**src/rtl/bitmask_rightmost_bit_iterator.sv**
```systemverilog
// Walks the set bits of an accepted bitmask from LSB to MSB, emitting one beat per set bit
// (or a single "none" beat for an all-zero word) over a valid/ready stream.
module bitmask_rightmost_bit_iterator #(
  parameter int WORD_WIDTH  = 8,
  parameter int INDEX_WIDTH = 3,
  parameter int OUTPUT_MODE = 0
) (
  input  logic                   clock,
  input  logic                   clear_n,
  input  logic [WORD_WIDTH-1:0]  word_in,
  input  logic                   word_in_valid,
  output logic                   word_in_ready,
  output logic [WORD_WIDTH-1:0]  word_out,
  output logic [INDEX_WIDTH-1:0] index_out,
  output logic                   last_out,
  output logic                   none_out,
  output logic                   word_out_valid,
  input  logic                   word_out_ready
);

  typedef enum logic {
    ST_IDLE = 1'b0,
    ST_ITER = 1'b1
  } state_t;

  state_t                 r_state;
  state_t                 w_state_next;
  logic [WORD_WIDTH-1:0]  r_remaining;
  logic [WORD_WIDTH-1:0]  w_remaining_next;
  logic [WORD_WIDTH-1:0]  w_rem_minus1;
  logic [WORD_WIDTH-1:0]  w_rem_cleared;
  logic [INDEX_WIDTH-1:0] w_index;
  logic                   w_iter;
  logic                   w_last;
  logic                   w_in_hs;
  logic                   w_out_hs;

  // Modulo subtraction: a zero remaining wraps to all ones, which the formulas rely on.
  assign w_rem_minus1  = r_remaining - 1'b1;
  assign w_rem_cleared = r_remaining & w_rem_minus1;

  assign w_iter   = (r_state == ST_ITER);
  assign w_last   = (w_rem_cleared == '0);
  assign w_in_hs  = word_in_valid & word_in_ready;
  assign w_out_hs = word_out_valid & word_out_ready;

  generate
    if (OUTPUT_MODE == 1) begin : g_thermo
      assign word_out = r_remaining ^ w_rem_minus1;
    end else begin : g_onehot
      assign word_out = r_remaining & ~w_rem_minus1;
    end
  endgenerate

  // Scanning downward leaves the lowest set bit as the final winner.
  always_comb begin
    w_index = '0;
    for (int i = WORD_WIDTH - 1; i >= 0; i--) begin
      if (r_remaining[i]) w_index = INDEX_WIDTH'(i);
    end
  end

  assign index_out      = w_index;
  assign word_out_valid = w_iter;
  assign last_out       = w_iter & w_last;
  assign none_out       = w_iter & (r_remaining == '0);
  assign word_in_ready  = w_iter ? (w_last & word_out_ready) : 1'b1;

  // NOTE: every output of this block gets a default first, so no path can infer a latch.
  always_comb begin
    w_state_next     = r_state;
    w_remaining_next = r_remaining;
    if (w_in_hs) begin
      w_state_next     = ST_ITER;
      w_remaining_next = word_in;
    end else if (w_out_hs) begin
      if (w_last) w_state_next = ST_IDLE;
      else        w_remaining_next = w_rem_cleared;
    end
  end

  // NOTE: state registers use non-blocking assignments so all flops update together at the edge.
  always_ff @(posedge clock) begin
    if (!clear_n) begin
      r_state     <= ST_IDLE;
      r_remaining <= '0;
    end else begin
      r_state     <= w_state_next;
      r_remaining <= w_remaining_next;
    end
  end

endmodule

```
**config.mk**
```make
export PLATFORM = asap7
export DESIGN_NAME = bitmask_rightmost_bit_iterator
export DESIGN_NICKNAME = d
export VERILOG_FILES = /design/src/rtl/bitmask_rightmost_bit_iterator.sv
export SDC_FILE = /design/constraint.sdc
export NUM_CORES = 1
export LEC_CHECK = 0
export BUFFER_PORTS_ARGS = -buffer_cell BUFx2_ASAP7_75t_R
export CORE_MARGIN = 1
export CORE_UTILIZATION = 45
export CORNER = WC
export CTS_CLUSTER_DIAMETER = 5
export CTS_CLUSTER_SIZE = 28
export DETAILED_ROUTE_END_ITERATION = 7
export GPL_TIMING_DRIVEN = 0
export PLACE_DENSITY_LB_ADDON = 0.08
export REMOVE_ABC_BUFFERS = 1
export SETUP_SLACK_MARGIN = 20.0
export SLEW_MARGIN = 10
export SYNTH_ARGS = -nofsm -noshare
export SYNTH_HDL_FRONTEND = slang
export SYNTH_SLANG_ARGS = --single-unit
```
**constraint.sdc**
```tcl
# times in ps, capacitances in fF
create_clock -name clock -period 570 [get_ports clock]
set_clock_uncertainty 20 [all_clocks]
set_input_delay 28.5 -clock clock [delete_from_list [all_inputs] [get_ports clock]]
set_output_delay 28.5 -clock clock [all_outputs]
set_load 1 [all_outputs]
```
* Word level (Yosys, flattened, before mapping)
Index checks and enable logic that the tools add are counted.
Widths: inputs -> output; s select.
** Word-level totals
- Input port bits :: 12
- Word-level logic and storage cells :: 33
- Register bits after elaboration :: 9
- Output and inout port bits :: 15
** Operators by class
- Bitwise operators :: 8
- Equal/unequal tests :: 1
- Reductions and logical operators :: 6
- Muxes and demuxes :: 15
- Add/subtract/negate cells :: 1
** Operator list (number)
- $mux 3 :: 8
- $mux 8 :: 3
- $and 8x8->8 :: 2
- $logic_not 8->1 :: 2
- $not 8->8 :: 1
- $sub 8x1->8 const B :: 1
- $and 1x1->1 :: 5
- $mux 1 :: 4
- $reduce_and 2->1 :: 2
- $reduce_bool 2->1 :: 2
- $ne 2x1->1 const B :: 1

* Depth between registers and ports, before layout
Gate-level depths: netlist of the first run.
- Depth in word-level cells :: 8
- Depth in mapped cells :: 8
- Mapped depth without buffers :: 5

* Worst setup path after synthesis of the first run
No wires, ideal clock.
- Path kind :: flip-flop to flip-flop
- From :: reg r_remaining[3]
- To :: reg r_remaining[0]
- Arrival :: 394.8 ps
- Path slack :: 127.7 ps
- Library setup time :: 27.6 ps
- Period minus slack after synthesis :: 442.3 ps
- Stages on the path, launching flop included :: 7
- Data required time :: 522.4 ps
- Path buffers :: 1
- Path through :: DFFHQNx1 AND4x1 OA211x2 OA31x2 AND4x1 AO32x1 BUFx2
** On the way
- Longest elaborated chain between the ends :: 8
- Elaborated cells on any way between the ends :: 10
- Those cells by class :: add/sub (1); eq/ne (1); mux (2); bitwise (3); reduce/logical (3)
** RTL lines
- start, declared :: line 28 : logic [WORD_WIDTH-1:0] r_remaining;
- start signal, assigned :: line 89 : r_remaining <= w_remaining_next;
- $sub 8x1->8 :: line 39 : assign w_rem_minus1 = r_remaining - 1'b1;
- $and 8x8->8 (*) :: line 40 : assign w_rem_cleared = r_remaining & w_rem_minus1;
- $logic_not 8->1 (*) :: line 43 : assign w_last = (w_rem_cleared == '0);
- $and 1x1->1 :: line 67 : assign word_in_ready = w_iter ? (w_last & word_out_ready) : 1'b1;
- $mux 1 :: line 67
- $and 1x1->1 :: line 44 : assign w_in_hs = word_in_valid & word_in_ready;
- $ne 2x1->1 (no line) / $reduce_bool 2->1 (equally long branches)
- $reduce_and 2->1 (no line)
Every way passes the cells marked *; elsewhere a longest branch is shown, timed or not.
A chain may end at the register's enable or synchronous reset.

* Final worst setup path of the first run
- From :: reg r_remaining[2]
- To :: out word_in_ready
** On the way
- Longest elaborated chain between the ends :: 5
** RTL lines
- $sub 8x1->8 :: line 39
- $and 8x8->8 (*) :: line 40
- $logic_not 8->1 (*) :: line 43
- $and 1x1->1 (*) :: line 67
- $mux 1 (*) :: line 67
- end, declared :: line 12 : output logic word_in_ready,
Marked as above.

==> impl_metrics.tcl, run 1 <==
set metrics [dict create \
    slowest_delay_ps 128 \
    cts_buffers 3 \
    dieArea_sq_um 52.9 \
    rsz0062_at_grt "no" \
    synth_top_flop_cell "DFFHQNx1" \
    wl_per_cell_um 1.44 \
    mostFrequentLayoutCells "BUFx2 (39), INVx1 (9), AND2x2 (9), DFFHQNx1 (9), NOR2x1 (7)" \
    crit_family "compound AO/OA/AOI/OAI gates" \
    gp_congestion 0.469 \
    holdWs_ps 10.2 \
    async_flop_share_pct 0 \
    ys_types 29 \
    end_kind "output port" \
    antenna_cells 0 \
    syn-cell-area_sq_um 12.5 \
    rows 19 \
    dp_hpwl_um 180 \
    relSlewSlack_pct 55.7 \
    overflow 0 \
    status "finished clean" \
    clockBufferDepth 2 \
    cts_tree "done" \
    grt_pass1_vias 948 \
    yosys_warnings 1 \
    setup_viol 0 \
    ctsRootBufferMaster "BUFx2" \
    drc 0 \
    path_max_fanout 10 \
    max_freq_mhz 2000 \
    cap_violations 0 \
    power.leakage_uw 0.169 \
    path_cells "AND4x1 -> OA211x2 -> OA31x2 -> AO21x1 -> BUFx2" \
    syn_to_final_growth_pct 19.3 \
    ant_nets 0 \
    first_pass_iters 2 \
    worstMarginPinSlew_ps 142 \
    syn-instance-count 106 \
    grt_pass1_wl_um 406 \
    mostFrequentLayoutCell "BUFx2" \
    drive_gt1_share_pct 54.7 \
    synth-seq-area-share_pct 21.0 \
    htree_levels 1 \
    worstPathArrival_ps 452 \
    synth_area_per_cell_sq_um 0.118 \
    io_pins 27 \
    die_h_um 7.28 \
    drt_iter0_markers 13 \
    post-route-min-period_ps 500 \
    finalCritPeriodShare_pct 87.8 \
    via_count 963 \
    critPathBufInv 1 \
    grt_usage_pct 5.98 \
    yosysTopAreaCell "DFFHQNx1" \
    place.port_buffers 26 \
    fin_tns_setup_ps 0 \
    hold_viol 0 \
    crit_type "reg2out" \
    clkSinkCount 9 \
    insertion_delay_ps 57 \
    ys_ff_latch 9 \
    ir_worst_vdd_v 0.00156 \
    start_util_pct 46.6 \
    fin_nets 141 \
    die_w_um 7.28 \
    start_kind "flip-flop" \
    crit_required_ps 522 \
    p_per_area_nw_per_um2 4040 \
    crit_slowest_cell "DFFHQNx1" \
    path_clk_slew_ps 30 \
    hp-class "in2reg" \
    drv_slew 0 \
    core_area_sq_um 26.9 \
    totalWireLength_um 239 \
    yosys-top-cells-area "DFFHQNx1 (21%), BUFx2 (6.4%), NOR3x1 (6.4%), AND2x2 (6.3%), AO32x1 (5.6%)" \
    grt_max_degree 15 \
    synth_top_area_share_pct 21.0 \
    via_per_inst 5.80 \
]
-- report_power, final --
| group | internal [uW] | switching, uW | leakage (uW) | total [uW] |
|---|---|---|---|---|
| clock network | 5.52 | 5.41 | 0.00377 | 10.9 |
| registers | 17.0 | 3.80 | 0.0249 | 20.8 |
| logic | 15.4 | 13.1 | 0.140 | 28.6 |
-- registers in the layout, summed over array words and instances (netlist names) --
register        cells
word_out_valid      1
r_remaining         8
-- cells by family after synthesis --
group | share of synthesized area, %
AND/OR/NAND/NOR | 33.6
adder cells (fa/ha/maj) | 1.05
AO/OA/AOI/OAI | 28.5
flip-flops | 21.0
buffers and inverters | 15.8
-- worst reg2reg max path, stage delays in order, from the launching register on --
cell      delay (ps)
DFFHQNx1         137
AND5x2            83
AO32x2            50
AO31x2            78
NOR3x1            43
AO32x1            52
-- Yosys cell counts (2+ instances only) --
cell type  instances
AND2x2             9
AND3x1             3
AND4x1             3
AO21x1             3
AO32x1             6
BUFx2             11
BUFx3              2
BUFx6f             3
DFFHQNx1           9
INVx1              9
NAND2x1            6
NOR2x1             7
NOR3x1             5
OA211x2            5
OA21x2             5
OA31x2             2
OAI21x1            2
OR2x2              4
OR3x1              2
-- cell type report --
class,count,area (sq um)
Sequential cell,9,2.62
Inverter,10,0.452
Fill cell,173,11.9
Timing Repair Buffer,35,2.55
Tap cell,38,1.11
Multi-Input combinational cell,70,7.92
Clock buffer,4,0.292
-- path summary, 6_finish.rpt --
kind | slack (ps) | cells after the start | endpoint | start
setup / recovery | 70 | 5 | word_in_ready | r_remaining[2]
hold reg to reg | 118 | 2 | r_remaining[6] | r_remaining[6]
hold / removal | 10 | 3 | r_remaining[6] | word_in[6]
setup reg to reg | 102 | 5 | r_remaining[6] | r_remaining[4]
-- routing by layer --
metal | GRT usage (%) | wire length (um) | share of wire [%]
M2 | 12.9 | 92 | 38
M3 | 11.4 | 111 | 46
M4 | 3.17 | 24 | 10
M5 | 1.91 | 11 | 4.6
M6 | 0 | 0 | 0
M7 | 0 | 0 | 0
-- timing repair --
action | CTS | global route
hold buffers | 9 | 0
resized for setup | 0 | 0
hold endpoints to repair | 9 | 0
setup buffers | 0 | 0
-- stage by stage --
step,utilization [%],cells,instance area [sq um],setup WS (ps),power [uW]
floorplan,-,89,11.0,129,42.2
global placement,52.1,153,14.0,99.1,49.1
detailed placement,52.1,153,14.0,95.9,49.3
CTS,55.6,166,14.9,65.1,61.1
global route,55.6,166,14.9,48.6,63.4
finish,55.6,166,14.9,69.6,60.3
Power figures use the tool's default switching activity.
==> run 2, diff against run 1 <==
CELL_PAD_IN_SITES_DETAIL_PLACEMENT = 1   (was unset)
CELL_PAD_IN_SITES_GLOBAL_PLACEMENT = 2   (was unset)
CORE_UTILIZATION = 32   (was 45)
==> run 2 against run 1 <==
Global-route usage shrank 0.50 points. Non-clock buffer count is the same. Cell area grew 1.2%. Routed wire length grew 15%. Power grew 0.51%. Clock power is essentially flat. Fmax shrank 2.3%. Cell count grew 3.6%. Critical path type unchanged. Largest cell class unchanged. Highest routed layer unchanged.
==> impl_metrics.tcl, run 2 (same netlist as run 1, synthesis figures left out) <==
set metrics [dict create \
    status "finished clean" \
    grt_max_degree 15 \
    post-route-min-period_ps 512 \
    insertion_delay_ps 57 \
    overflow 0 \
    cts_buffers 3 \
    wl_per_cell_um 1.59 \
    cap_violations 0 \
    htree_levels 1 \
    cts_tree "done" \
    via_count 986 \
    hp-class "in2reg" \
    regMostFlops "r_remaining" \
    drive_gt1_share_pct 54.7 \
    start_util_pct 34.0 \
    m2_length_um 115 \
    end_kind "output port" \
    crit_required_ps 522 \
    dieArea_sq_um 68.2 \
    mostFrequentLayoutCells "BUFx2 (39), INVx1 (9), AND2x2 (9), DFFHQNx1 (9), NOR2x1 (7)" \
    mostFrequentLayoutCell "BUFx2" \
    fin_nets 141 \
    path_max_fanout 10 \
    finalCritPeriodShare_pct 89.8 \
    rows 22 \
    path_clk_slew_ps 29 \
    core_area_sq_um 36.9 \
    relSlewSlack_pct 53.3 \
    rsz0062_at_grt "no" \
    dp_hpwl_um 207 \
    totalWireLength_um 274 \
    die_h_um 8.26 \
    hold_viol 0 \
    drt_iter0_markers 2 \
    worstMarginPinSlew_ps 150 \
    ir_worst_vdd_v 0.000738 \
    grt_pass1_wl_um 462 \
    max_freq_mhz 1950 \
    grt_pass1_vias 1053 \
    cts_setup_buffers 0 \
    grt_usage_pct 5.48 \
    antenna_cells 0 \
    drc 0 \
    cts_resized 0 \
    worstPathArrival_ps 463 \
    setup_viol 0 \
    total_power_uw 60.6 \
    via_per_inst 5.73 \
    p_per_area_nw_per_um2 4010 \
    gp_congestion 0.480 \
    io_pins 27 \
    largest_reg_flops 8 \
    syn_to_final_growth_pct 20.7 \
    clkSinkCount 9 \
    fin_util_pct 41.0 \
    die_w_um 8.26 \
    power.leakage_uw 0.169 \
    fin_tns_setup_ps 0 \
    drv_slew 0 \
    start_kind "flip-flop" \
    holdWs_ps 10.5 \
    crit_type "reg2out" \
    m3_length_um 120 \
    ctsRootBufferMaster "BUFx2" \
    postCtsHoldBufs 9 \
    clockBufferDepth 2 \
    ff2ff_setup_slack_ps 94 \
    first_pass_iters 2 \
    place.port_buffers 26 \
    wl_m4_um 22 \
    ant_nets 0 \
]
[run 2: cell counts in the layout (fill, tap and decap cells not counted)]
No cell type changed its count.
[run 2: path summary, 6_finish.rpt]
kind,from,to,cells after the start
max,r_remaining[2],word_in_ready,5
min,word_in[3],r_remaining[3],3
min reg2reg,r_remaining[6],r_remaining[6],2
max reg2reg,r_remaining[2],r_remaining[0],5
[run 2: where the power goes]
group	internal, uW	total, uW	switching [uW]
Clock	5.52	10.8	5.28
Sequential	17.0	20.9	3.94
Combinational	15.4	28.9	13.4
[run 2: worst max-delay path, stage by stage (launching register included)]
cell      delay (ps)
DFFHQNx1         131
AND4x1            93
OA211x2           65
OA31x2            45
AO21x1            36
BUFx2             33
[run 2: stage by stage]
step | cells | worst slack [ps] | cell area, sq um
global route | 172 | 33.4 | 15.1
floorplan | 89 | 129 | 11.0
detailed placement | 159 | 89.4 | 14.2
CTS | 172 | 53.6 | 15.1
finish | 172 | 58.0 | 15.1
global placement | 159 | 89.4 | 14.2
[run 2: layout make-up]
| class | instances | area [sq um] |
|---|---|---|
| timing repair buffer | 35 | 2.55 |
| clock buffer | 4 | 0.292 |
| inverter | 10 | 0.452 |
| multi-input combinational | 70 | 7.92 |
| fill | 257 | 21.8 |
| tap | 44 | 1.28 |
| sequential | 9 | 2.62 |
[run 2: routing by layer]
layer  track usage, %  share of wire (%)
M2               11.3                 42
M3               10.3                 44
M4               2.46                8.0
M5               2.96                5.5
M6                  0                  0
M7                  0                  0
==> run 3, diff against run 2 <==
CORE_MARGIN = 2.5   (was 1)
==> run 3 against run 2 <==
Clock power barely moved. Cell count did not move. Sequential share of layout area did not move. Register-to-register slack barely moved. Power barely moved. Sequential power barely moved. Die area rose by 86%. Count of clock-buffer cells in the layout did not move. Worst hold slack improved by 0.31 ps. Largest power group unchanged.
==> impl_metrics.tcl, run 3 (same netlist as run 1, synthesis figures left out) <==
set metrics [dict create \
    status "finished clean" \
    start_util_pct 34.0 \
    die_w_um 11.3 \
    total_power_uw 60.7 \
    wl_per_cell_um 1.82 \
    path_max_fanout 10 \
    netSwitchingFraction_pct 37.3 \
    rows 22 \
    dieArea_sq_um 127 \
    fin_area_sq_um 15.1 \
    htree_levels 1 \
    pre_cts_ws_ps 92.5 \
    worstPathArrival_ps 461 \
    hp-class "in2reg" \
    drv_slew 0 \
    power_frac_comb_pct 47.7 \
    place.port_buffers 26 \
    crit_required_ps 522 \
    drt_iter0_markers 5 \
    core_area_sq_um 36.9 \
    regMostFlops "r_remaining" \
    cts_setup_buffers 0 \
    clockBufferDepth 2 \
    mostFrequentLayoutCell "BUFx2" \
    antenna_cells 0 \
    totalWireLength_um 313 \
    syn_to_final_growth_pct 20.7 \
    ctsRootBufferMaster "BUFx2" \
    drc 0 \
    start_kind "flip-flop" \
    power.leakage_uw 0.169 \
    ant_nets 0 \
    io_pins 27 \
    via_per_inst 5.77 \
    first_pass_iters 4 \
    grt_pass1_wl_um 487 \
    path_clk_slew_ps 29 \
    mostFrequentLayoutCells "BUFx2 (39), INVx1 (9), AND2x2 (9), DFFHQNx1 (9), NOR2x1 (7)" \
    p_sw_uw 22.6 \
    max_freq_mhz 1960 \
    insertion_delay_ps 57 \
    clock_power_share_pct 17.7 \
    cts_tree "done" \
    end_kind "output port" \
    overflow 0 \
    finalCritPeriodShare_pct 89.4 \
    die_h_um 11.3 \
    internal_power_uw 37.9 \
    post-route-min-period_ps 510 \
    fin_nets 141 \
    worst_slack_ps 60.4 \
    setup_viol 0 \
    placed_cell_area_sq_um 14.2 \
    largest_reg_flops 8 \
    via_count 992 \
    drive_gt1_share_pct 54.7 \
    gp_congestion 0.478 \
    hold_viol 0 \
    crit_type "reg2out" \
    p_seq_share_pct 34.5 \
    cap_violations 0 \
    ir_worst_vdd_v 0.000791 \
    clkSinkCount 9 \
    worstMarginPinSlew_ps 154 \
    grt_max_degree 15 \
    relSlewSlack_pct 52.0 \
    p_per_area_nw_per_um2 4010 \
    dp_hpwl_um 243 \
    grt_usage_pct 3.07 \
    cts_buffers 3 \
    fin_tns_setup_ps 0 \
    rsz0062_at_grt "no" \
    grt_pass1_vias 997 \
]
## run 3: cell counts in the layout (fill, tap and decap cells not counted)
No cell type changed its count.
## run 3: final cells by class
class / instances / area [sq um]
clock buffer: 4 / 0.292
fill: 258 / 21.8
inverter: 10 / 0.452
multi-input combinational: 70 / 7.92
sequential: 9 / 2.62
tap: 44 / 1.28
timing repair buffer: 35 / 2.55
## run 3: routing by layer
| metal | vias to the layer above | global-route usage (%) | wire (um) |
|---|---|---|---|
| M6 | 0 | 0 | 0 |
| M1 | 408 | - | - |
| M3 | 41 | 5.43 | 136 |
| M5 | 0 | 1.41 | 19 |
| M2 | 526 | 6.41 | 127 |
| M4 | 17 | 1.86 | 29 |
| M7 | - | 0 | 0 |
## run 3: worst paths after layout
kind | startpoint | endpoint | slack [ps] | cells past startpoint
worst max-delay path | r_remaining[4] | word_in_ready | 60 | 5
worst min-delay path | word_in[1] | r_remaining[1] | 11 | 3
worst max register to register | r_remaining[4] | r_remaining[6] | 94 | 5
worst min register to register | r_remaining[3] | r_remaining[3] | 120 | 2
## run 3: repair_timing
action                                 CTS  global route
hold buffers                             9             0
endpoints found under the hold margin    9             0
resized for setup                        0             0
## run 3: power groups by stage
| stage | sequential [uW] | combinational, uW | clock, uW |
|---|---|---|---|
| floorplan | 20.8 | 21.4 | 0 |
| global placement | 21.5 | 28.6 | 0 |
| detailed placement | 21.5 | 28.6 | 0 |
| CTS | 21.0 | 29.5 | 11.0 |
| global route | 21.2 | 30.9 | 11.4 |
| finish | 21.0 | 29.0 | 10.8 |
## run 3: worst max-delay path, stage by stage (launching register included)
cell,delay (ps)
DFFHQNx1,137
AND5x2,84
OA211x2,66
OA31x2,42
AO21x1,39
BUFx2,35
## run 3: stage by stage
step           utilization [%]  hold slack [ps]  cells
2_1_floorplan                -             13.5     89
3_3_place_gp              38.4             50.3    159
3_5_place_dp              38.4             50.9    159
6_report                  41.0             10.8    172
5_1_grt                   41.0             7.75    172
4_1_cts                   41.0             9.90    172
